--- src/rtl/ifetch.sv ---
// Instruction fetch unit: program counter, 2-entry {pc, instr} buffer toward decode,
// and branch redirect.
// Optional feature: define FETCH_HALT_ON_ZERO_EN to stop fetching at an all-zero word
// (fetch enters HALT until a redirect or reset).
module ifetch #(
   parameter int unsigned DATA_WIDTH = 32,
   parameter int unsigned N          = 64
) (
   input  logic                  clk,
   input  logic                  reset,
   output logic [5:0]            imem_addr,
   input  logic [DATA_WIDTH-1:0] imem_q,
   input  logic                  br_taken,
   input  logic [N-1:0]          br_target,
   output logic                  out_valid,
   input  logic                  out_ready,
   output logic [DATA_WIDTH-1:0] out_instr,
   output logic [N-1:0]          out_pc,
   output logic                  halted
);

   typedef enum logic [0:0] {StRun, StHalt} state_e;

   state_e                state_q, state_d;
   logic [N-1:0]          pc_q, pc_d;
   logic [N-1:0]          buf_pc_q    [2];
   logic [DATA_WIDTH-1:0] buf_instr_q [2];
   logic                  rd_ptr_q, wr_ptr_q;
   logic [1:0]            count_q, count_d;

   logic pop, space, fetch_en, push, zero_word;

   // Redirect ignores the low two bits of the target.
   logic unused_target_lsbs;
   assign unused_target_lsbs = ^br_target[1:0];

   assign imem_addr = pc_q[7:2];
   assign out_valid = (count_q != 2'd0);
   assign out_instr = buf_instr_q[rd_ptr_q];
   assign out_pc    = buf_pc_q[rd_ptr_q];
   assign pop       = out_valid & out_ready;
   assign space     = (count_q < 2'd2) | pop;
   assign zero_word = (imem_q == '0);

   // FSM state register
   always_ff @(posedge clk or negedge reset) begin
      if (!reset) state_q <= StRun;
      else        state_q <= state_d;
   end

   // FSM next state: redirect always resumes fetching
   always_comb begin
      state_d = state_q;
      if (br_taken) begin
         state_d = StRun;
      end else begin
`ifdef FETCH_HALT_ON_ZERO_EN
         if (state_q == StRun && space && zero_word) state_d = StHalt;
`endif
      end
   end

   // FSM outputs: fetch enable and halted flag
   always_comb begin
      fetch_en = (state_q == StRun) && space && !br_taken;
`ifdef FETCH_HALT_ON_ZERO_EN
      push   = fetch_en && !zero_word;
      halted = (state_q == StHalt);
`else
      push   = fetch_en;
      halted = 1'b0;
`endif
   end

   // Next pc and buffer occupancy; a redirect discards any pop in the same cycle
   always_comb begin
      pc_d    = pc_q;
      count_d = count_q;
      if (br_taken) begin
         pc_d    = {br_target[N-1:2], 2'b00};
         count_d = 2'd0;
      end else begin
         if (push) pc_d = pc_q + N'(4);
         if (push && !pop)      count_d = count_q + 2'd1;
         else if (pop && !push) count_d = count_q - 2'd1;
      end
   end

   // PC and buffer storage
   always_ff @(posedge clk or negedge reset) begin
      if (!reset) begin
         pc_q     <= '0;
         count_q  <= '0;
         rd_ptr_q <= 1'b0;
         wr_ptr_q <= 1'b0;
         for (int i = 0; i < 2; i++) begin
            buf_pc_q[i]    <= '0;
            buf_instr_q[i] <= '0;
         end
      end else begin
         pc_q    <= pc_d;
         count_q <= count_d;
         if (br_taken) begin
            rd_ptr_q <= 1'b0;
            wr_ptr_q <= 1'b0;
         end else begin
            if (push) begin
               buf_pc_q[wr_ptr_q]    <= pc_q;
               buf_instr_q[wr_ptr_q] <= imem_q;
               wr_ptr_q              <= ~wr_ptr_q;
            end
            if (pop) rd_ptr_q <= ~rd_ptr_q;
         end
      end
   end

endmodule

--- config.mk ---
export PLATFORM = ihp-sg13g2
export DESIGN_NAME = ifetch
export DESIGN_NICKNAME = d
export VERILOG_FILES = /design/src/rtl/ifetch.sv
export SDC_FILE = /design/constraint.sdc
export NUM_CORES = 1
export LEC_CHECK = 0
export BUFFER_PORTS_ARGS = -buffer_cell sg13g2_buf_2
export CORE_MARGIN = 22
export CORE_UTILIZATION = 53
export CTS_CLUSTER_SIZE = 5
export DETAILED_ROUTE_END_ITERATION = 8
export PLACE_DENSITY = 0.84
export SLEW_MARGIN = 20
export SYNTH_ARGS = -nofsm -noshare
export SYNTH_HDL_FRONTEND = slang
export SYNTH_SLANG_ARGS = --single-unit
--- constraint.sdc ---
create_clock -name clk -period 1.7 [get_ports clk]
set_input_delay 0.17 -clock clk [delete_from_list [all_inputs] [get_ports clk]]
set_output_delay 0.17 -clock clk [all_outputs]
set_load 0.05 [all_outputs]
==> results of run 1 <==
==> flip-flops by register name (all words and copies together) (netlist names) <==
register,flops
wr_ptr_q,1
buf_pc_q,124
rd_ptr_q,1
buf_instr_q,64
count_q,2
pc_q,62
==> path summary, 6_finish.rpt <==
| kind | to | start | cells past startpoint | slack [ps] |
|---|---|---|---|---|
| worst max-delay path | pc_q[42]$_DFFE_PN0P_ | pc_q[7]$_DFFE_PN0P_ | 7 | 120 |
| worst min-delay path | pc_q[30]$_DFFE_PN0P_ | br_target[30] | 3 | 10 |
| worst max register to register | pc_q[42]$_DFFE_PN0P_ | pc_q[7]$_DFFE_PN0P_ | 7 | 120 |
| worst min register to register | buf_pc_q[25]$_DFFE_PN0P_ | buf_pc_q[25]$_DFFE_PN0P_ | 2 | 290 |
| max in group asynchronous | buf_pc_q[60]$_DFFE_PN0P_ | reset | 4 | 970 |
| min in group asynchronous | count_q[0]$_DFFE_PN0P_ | reset | 1 | 120 |
==> power groups by stage <==
| stage | clock network (mW) | registers, mW | logic [mW] |
|---|---|---|---|
| after floorplan | 0 | 10.0 | 2.59 |
| after global placement | 0 | 10.2 | 3.49 |
| after detailed placement | 0 | 10.2 | 3.54 |
| after CTS | 7.23 | 10.2 | 3.61 |
| after global routing | 7.47 | 10.3 | 3.81 |
| final | 7.20 | 10.2 | 3.59 |
==> metal layers <==
layer   vias up  track usage [%]
Metal3      126             14.7
Metal5        -                0
Metal1     4223                -
Metal2     3784             23.1
Metal4        0                0
==> cell families after synthesis <==
group	after synthesis
multiplexers	281
flip-flops	254
AND/OR/NAND/NOR	185
buffers and inverters	91
AO/OA/AOI/OAI	66
XOR/XNOR	63
other	1
==> worst max-delay path: stages (launching register included) <==
cell      delay (ps)
dfrbpq_1         180
and4_1           220
and4_2           260
and4_1           220
buf_1            150
nand4_1          180
xor2_1           140
o21ai_1           90
==> what timing repair did <==
action,4_1_cts,5_1_grt
hold endpoints to repair,32,3
setup buffers,1,4
hold buffers,32,3
pin swaps,1,9
gates resized for setup,0,6
endpoints found under the setup margin,10,26
==> through the flow <==
step                      setup WS (ps)  util [%]  cells  area [um2]
after floorplan                     235         -    943       21600
after global placement             14.2      58.9   1204       23800
after detailed placement          -29.5      58.9   1204       23800
after CTS                          41.9      67.1   1303       27100
after global routing              0.489      67.3   1310       27200
final                               121      67.3   1310       27200
==> cells in the final DEF, fill, tap and decap left out, types with 2 or more instances in the layout <==
master         instances
and2_1                14
xor2_1                40
and4_1                 7
dfrbpq_1             253
xnor2_1               23
tielo                  3
buf_16                56
dlygate4sd3_1         35
nor2_1                11
nand2b_1               2
and4_2                 3
nand2_1               79
nor3_2                 2
and3_1                 6
nor2b_1                2
buf_8                 15
nor4_2                 3
nor3_1                 6
a21oi_1                2
nand4_1               20
mux2_2                 2
nand3_1               25
mux2_1               279
buf_1                130
inv_1                  6
buf_2                212
buf_4                  3
o21ai_1               63
==> area by class of cell <==
class / count / area (um2)
Inverter: 6 / 34.5
Timing Repair Buffer: 386 / 3620
Clock inverter: 1 / 5.44
Tie cell: 3 / 21.8
Fill cell: 1713 / 13200
Multi-Input combinational cell: 595 / 8310
Clock buffer: 65 / 2750
Sequential cell: 254 / 12400
==> flow_summary.ini, run 1 <==
[outcome]
status = completed

[logic_synthesis]
syn_area_um2 = 21600
ys.flop_type = dfrbpq_1
yosysTopAreaCell = dfrbpq_1
synth_cells = 941
synth-simple-area-share_pct = 7.70
avgSynthCellArea_um2 = 23.0
synth_comb_area_leader = multiplexers
yosys-top-cells-count = mux2_1 (279), dfrbpq_1 (254), nand2_1 (79)
synth_compound_area_share_pct = 2.78
synth.distinct_cells = 35
synthTopCellsByArea = dfrbpq_1 (58%), mux2_1 (23%), xor2_1 (2.7%)
yosysWarningCount = 1
yosys_register_bits = 254
synth_top_area_share_pct = 57.6
ys_seq_area_share_pct = 57.6
synthXorXnorAreaFrac_pct = 4.23
synth_most_common_cell = mux2_1
synthMuxAreaShare_pct = 23.6

[clocking]
cts_buffers = 60
clockBufferDepth = 3
h-tree-depth = 3
root_buffer = buf_8
cts_num_sinks = 254
worstSkewPairLatency_ps = 330
cts_tree = done
clk_pin_slew_worst_paths_ps = 20

[grt]
grt_pass1_wl_um = 65300
antenna_found_initial = 0
grt-ovfl-total = 0
grt_usage_pct = 9.23
first_global_vias = 8854
grt_max_degree = 9

[drt]
remaining_drc_errors = 0
num_vias = 8133
drtAntennaViolNets = 0
wl_metal4_um = 763
drt-metal2-wl_um = 22800
wl_per_cell_um = 32.6
via_per_inst = 6.21
maxUsedRoutingLayer = Metal4
dr.pass1.iters = 4
drt_wl_total_um = 42700
drt_iter0_markers = 356
wl_metal3_um = 19000

[sta]
maxSlewHeadroom_pct = 88.6
period_needed_ps = 1580
fin_setup_tns_ps = 0
period_share_pct = 92.9
worst_slew_pin_slew_ps = 287
finalSetupViolCount = 0
final_max_slew_viol_count = 0
holdWs_ps = 14.3
fin_skew_ps = 15.1
clock.fmax_mhz = 633
drv_fanout = 0
rsz0062_at_grt = no
finalHoldViolCount = 0

[power]
netSwitchingPower_mw = 4.59
ir_drop_uv = 17500
p_int_mw = 16.4
clock_power_share_pct = 34.3
p_leak_nw = 1080
finalPower_mw = 21.0
p_seq_share_pct = 48.5
p_comb_share_pct = 17.1
p_per_area_nw_per_um2 = 771
p_sw_share_pct = 21.9

[worst_setup_path]
worstPathArrival_ps = 1770
path_class = reg -> reg
crit_required_ps = 1900
start_kind = flop
critPathMaxFanout = 6
endpoint_kind = flop

[place]
numPortBuffers = 198
hpwl_um = 32100
gp_congestion = 0.570

[floorplanning]
rows = 53
nWellTaps = 0
initial_core_util_pct = 53.5
dieArea_um2 = 60500
ios = 204
die_w_um = 246
die_h_um = 246
coreArea_um2 = 40400

[hold_path]
hp-class = in -> reg

[final_layout]
syn_to_final_growth_pct = 25.9
antenna_cells = 0
nNetsFinal = 1406
drive_above_1_share_pct = 22.9

[run]
max-cap-violations = 0
No activity file was read; power rests on OpenSTA's default activity.
==> run 2: changes to the inputs <==
==> constraint.sdc (replaced) <==
create_clock -name clk -period 1.7 [get_ports clk]
set_input_delay 0.255 -clock clk [delete_from_list [all_inputs] [get_ports clk]]
set_output_delay 0.255 -clock clk [all_outputs]
set_load 0.05 [all_outputs]
==> flow_summary.ini, run 2 (synthesis gave the netlist of run 1 again) <==
[hold_path]
hp-start = br_target[49]
hold-path-endpoint = pc_q[49]$_DFFE_PN0P_
holdPathStages = 3
hp-class = in -> reg

[place]
dp.cells = 1208
gp_congestion = 0.575
placed_area_um2 = 23900
dp_slack_ps = -63.5
numPortBuffers = 198
hpwl_um = 32000

[power]
finalPower_mw = 20.9
p_leak_nw = 1110
p_per_area_nw_per_um2 = 783
ir_drop_uv = 11100

[worst_setup_path]
crit_path_frequent_cell = nand4_1
worstPathArrival_ps = 1810
start_kind = flop
ff2ff_path_depth = 8
slowest_stage = nor4_1
regToRegEndpoint = pc_q[62]$_DFFE_PN0P_
reg2reg_slack_ps = 100
critPathMaxFanout = 4
endpoint_kind = flop
crit_required_ps = 1910
r2r_start = pc_q[28]$_DFFE_PN0P_
cp_cell_sequence = nand4_1, buf_1, nor4_1, nand4_1, buf_4, nor3_2, mux2_1, nand2b_1
path_class = reg -> reg
cp_slowest_stage_delay_ps = 250

[floorplanning]
die_w_um = 246
nWellTaps = 0
coreArea_um2 = 40400
ios = 204
dieArea_um2 = 60500
die_h_um = 246
rows = 53
initial_core_util_pct = 53.5

[final_layout]
final_common_cell = mux2_1
antenna_cells = 0
reg.largest.list = buf_pc_q: 124 flops, buf_instr_q: 64 flops, pc_q: 62 flops
final_core_util_pct = 66.1
largest_register_ffs = 124
finalNonFillerCells = 1278
drive_above_1_share_pct = 24.9
syn_to_final_growth_pct = 23.6
final_cell_mix = mux2_1 (279), dfrbpq_1 (254), buf_2 (230)
nNetsFinal = 1374
fill_cells = 1729
largest_register = buf_pc_q
finalInstanceArea_um2 = 26700

[drt]
num_vias = 7912
via_per_inst = 6.19
wl_per_cell_um = 32.8
drt_iter0_markers = 360
drt_wl_total_um = 42000
remaining_drc_errors = 0
dr.pass1.iters = 4
drtAntennaViolNets = 0

[sta]
final_max_slew_viol_count = 0
fin_setup_tns_ps = 0
setup_ws_ps = 95.8
worst_slew_pin_slew_ps = 277
clock.fmax_mhz = 623
finalSetupViolCount = 0
finalHoldViolCount = 0
drv_fanout = 0
period_needed_ps = 1600
holdWs_ps = 95.0
period_share_pct = 94.4
fin_skew_ps = 8.80
maxSlewHeadroom_pct = 88.9

[grt]
grt_max_degree = 9
grt_pass1_wl_um = 63400
grt-ovfl-total = 0
grt_usage_pct = 8.97
antenna_found_initial = 0
first_global_vias = 8594

[clocking]
root_buffer = buf_8
cts_tree = done
clockBufferDepth = 3
clk_pin_slew_worst_paths_ps = 20
h-tree-depth = 3
worstSkewPairLatency_ps = 320
hold_buffers = 0
cts_num_sinks = 254
cts_buffers = 60

[run]
max-cap-violations = 0

[outcome]
status = completed
run 2: area by class of cell:
| class | count | area [um2] | share of cell area, % |
|---|---|---|---|
| clock buffers | 65 | 2750 | 10.3 |
| clock inverters | 1 | 5.44 | 0.0204 |
| inverters | 6 | 34.5 | 0.129 |
| multi-input cells | 595 | 8290 | 31.0 |
| flip-flops and latches | 254 | 12400 | 46.6 |
| tie cells | 3 | 21.8 | 0.0815 |
| repair buffers | 354 | 3160 | 11.8 |
run 2: worst max-delay path by stage:
stage,startpoint,to,depth (start not counted)
3_3_place_gp,pc_q[12]$_DFFE_PN0P_,pc_q[30]$_DFFE_PN0P_,7
6_report,pc_q[28]$_DFFE_PN0P_,pc_q[62]$_DFFE_PN0P_,8
4_1_cts,rd_ptr_q$_DFFE_PN0P_,out_pc[61],4
3_5_place_dp,pc_q[12]$_DFFE_PN0P_,pc_q[30]$_DFFE_PN0P_,7
2_1_floorplan,out_ready,pc_q[42]$_DFFE_PN0P_,10
5_1_grt,pc_q[26]$_DFFE_PN0P_,pc_q[48]$_DFFE_PN0P_,9
run 2: power by group:
| part | switching, mW | internal (mW) |
|---|---|---|
| logic | 2.00 | 1.54 |
| registers | 0.496 | 9.67 |
| clock network | 2.07 | 5.13 |
run 2: timing repair:
item                                    in CTS  in global routing
pin swaps                                    1                  1
endpoints found under the hold margin        0                  0
endpoints found under the setup margin      16                 51
setup buffers                                1                  3
gates resized for setup                      0                  8
run 2: critical path: cells and delay by family (launching register included):
family        cells  cell delay, ps
simple gates      5             840
buf+inv           2             250
flops             1             220
mux               1             190
run 2: per-layer routing:
metal	routed length, um	part of all wire [%]	vias to the layer above	GRT usage (%)
Metal2	22100	53	3652	22.0
Metal1	-	-	4166	-
Metal5	0	0	-	0
Metal4	625	1.5	0	0
Metal3	19200	46	94	14.7
==> run 3: changes to the inputs <==
--- a/config.mk
+++ b/config.mk
@@ -11,6 +11,8 @@
 export CTS_CLUSTER_SIZE = 5
 export DETAILED_ROUTE_END_ITERATION = 8
 export PLACE_DENSITY = 0.84
+export RECOVER_POWER = 100
+export SETUP_SLACK_MARGIN = 0.2
 export SLEW_MARGIN = 20
 export SYNTH_ARGS = -nofsm -noshare
 export SYNTH_HDL_FRONTEND = slang
==> flow_summary.ini, run 3 (synthesis gave the netlist of run 1 again) <==
[outcome]
status = completed

[drt]
via_per_inst = 6.23
drt_iter0_markers = 364
num_vias = 8097
wl_per_cell_um = 32.7
remaining_drc_errors = 0
drtAntennaViolNets = 0
drt_wl_total_um = 42600
dr.pass1.iters = 4

[clocking]
clockBufferDepth = 3
cts_tree = done
worstSkewPairLatency_ps = 320
root_buffer = buf_8
cts_num_sinks = 254
clk_pin_slew_worst_paths_ps = 20
cts_buffers = 60
h-tree-depth = 3

[sta]
fin_skew_ps = 8.61
clock.fmax_mhz = 640
rsz0062_at_grt = yes
final_max_slew_viol_count = 0
period_needed_ps = 1560
drv_fanout = 0
maxSlewHeadroom_pct = 88.5
finalHoldViolCount = 0
finalSetupViolCount = 0
holdWs_ps = 96.1
worst_slew_pin_slew_ps = 288
period_share_pct = 91.8

[power]
p_per_area_nw_per_um2 = 778
p_leak_nw = 1090
ir_drop_uv = 9290

[floorplanning]
nWellTaps = 0
coreArea_um2 = 40400
ios = 204
rows = 53
dieArea_um2 = 60500
die_h_um = 246
die_w_um = 246
initial_core_util_pct = 53.5

[run]
max-cap-violations = 0

[worst_setup_path]
critPathBufInv = 1
path_class = reg -> reg
worstPathArrival_ps = 1760
path_delay_family = simple AND/OR/NAND/NOR gates
crit_required_ps = 1900
cp_cell_sequence = nand3_1, nor4_2, and4_1, buf_8, nand4_1, xor2_1, o21ai_1
slowest_stage = and4_1
start_kind = flop
critPathMaxFanout = 8
cp_slowest_stage_delay_ps = 310
endpoint_kind = flop

[place]
hpwl_um = 32000
dp.cells = 1208
gp_congestion = 0.575
placed_area_um2 = 23900
numPortBuffers = 198

[grt]
grt_use_metal4_pct = 0
grt_pass1_wl_um = 63900
grt_usage_pct = 9.04
antenna_found_initial = 0
use_metal2_pct = 22.2
grt_max_degree = 9
use_metal3_pct = 14.7
grt-ovfl-total = 0
first_global_vias = 8636
grt.busiest_layer = Metal2

[hold_path]
hp-class = in -> reg

[final_layout]
final_common_cell = mux2_1
largest_register = buf_pc_q
antenna_cells = 0
largest_register_ffs = 124
final_core_util_pct = 66.2
final_cell_mix = mux2_1 (279), buf_1 (246), dfrbpq_1 (244)
drive_above_1_share_pct = 16.9
finalNonFillerCells = 1300
reg.largest.list = buf_pc_q: 124 flops, buf_instr_q: 64 flops, pc_q: 62 flops
finalInstanceArea_um2 = 26700
nNetsFinal = 1396
syn_to_final_growth_pct = 23.8
## run 3: cell count changes in the layout (fill, tap and decap cells not counted), sizes merged
cell | before | now
buf | 419 | 441
## run 3: final timing paths
kind	endpoint	cells after the start	slack, ps	from
setup / recovery	pc_q[53]$_DFFE_PN0P_	7	140	pc_q[20]$_DFFE_PN0P_
hold / removal	pc_q[49]$_DFFE_PN0P_	3	100	br_target[49]
setup reg to reg	pc_q[53]$_DFFE_PN0P_	7	140	pc_q[20]$_DFFE_PN0P_
hold reg to reg	buf_pc_q[61]$_DFFE_PN0P_	2	280	buf_pc_q[61]$_DFFE_PN0P_
max in group asynchronous	buf_pc_q[29]$_DFFE_PN0P_	5	510	reset
min in group asynchronous	buf_pc_q[37]$_DFFE_PN0P_	2	420	reset
## run 3: power by group
| part | switching (mW) | internal [mW] |
|---|---|---|
| Sequential | 0.499 | 9.68 |
| Combinational | 2.00 | 1.44 |
| Clock | 2.08 | 5.13 |
| Total | 4.57 | 16.2 |
## run 3: final cells by class
type / instances / area [um2]
clock buffer: 65 / 2750
clock inverter: 1 / 5.44
fill: 1770 / 13600
inverter: 6 / 34.5
multi-input combinational: 595 / 8320
sequential: 254 / 12500
tie: 3 / 21.8
timing repair buffer: 376 / 3150
## run 3: worst register-to-register path: stages (launching register included)
cell	delay (ps)
dfrbpq_2	230
nand3_1	160
nor4_2	250
and4_1	310
buf_8	130
nand4_1	150
xor2_1	130
o21ai_1	80
## run 3: layer usage
layer   up-vias  wire (um)
Metal2     3766      22500
Metal5        -          0
Metal4        0        646
Metal3      126      19400
Metal1     4205          -
## run 3: stage by stage
stage | setup WS [ps] | setup TNS [ps] | total power, mW
after floorplan | 204 | 0 | 12.6
after global placement | 2.35 | 0 | 13.7
after detailed placement | -63.5 | -254 | 13.8
after CTS | 199 | 0 | 21.0
after global routing | 23.8 | 0 | 21.4
final | 139 | 0 | 20.8
## run 3: timing repair
item | 4_1_cts | 5_1_grt
setup endpoints to repair | 123 | 59
cloned | 0 | 0
resized for setup | 31 | 28
endpoints found under the hold margin | 0 | 0
setup buffers | 7 | 19
hold buffers | 0 | 0
pin swaps | 8 | 20
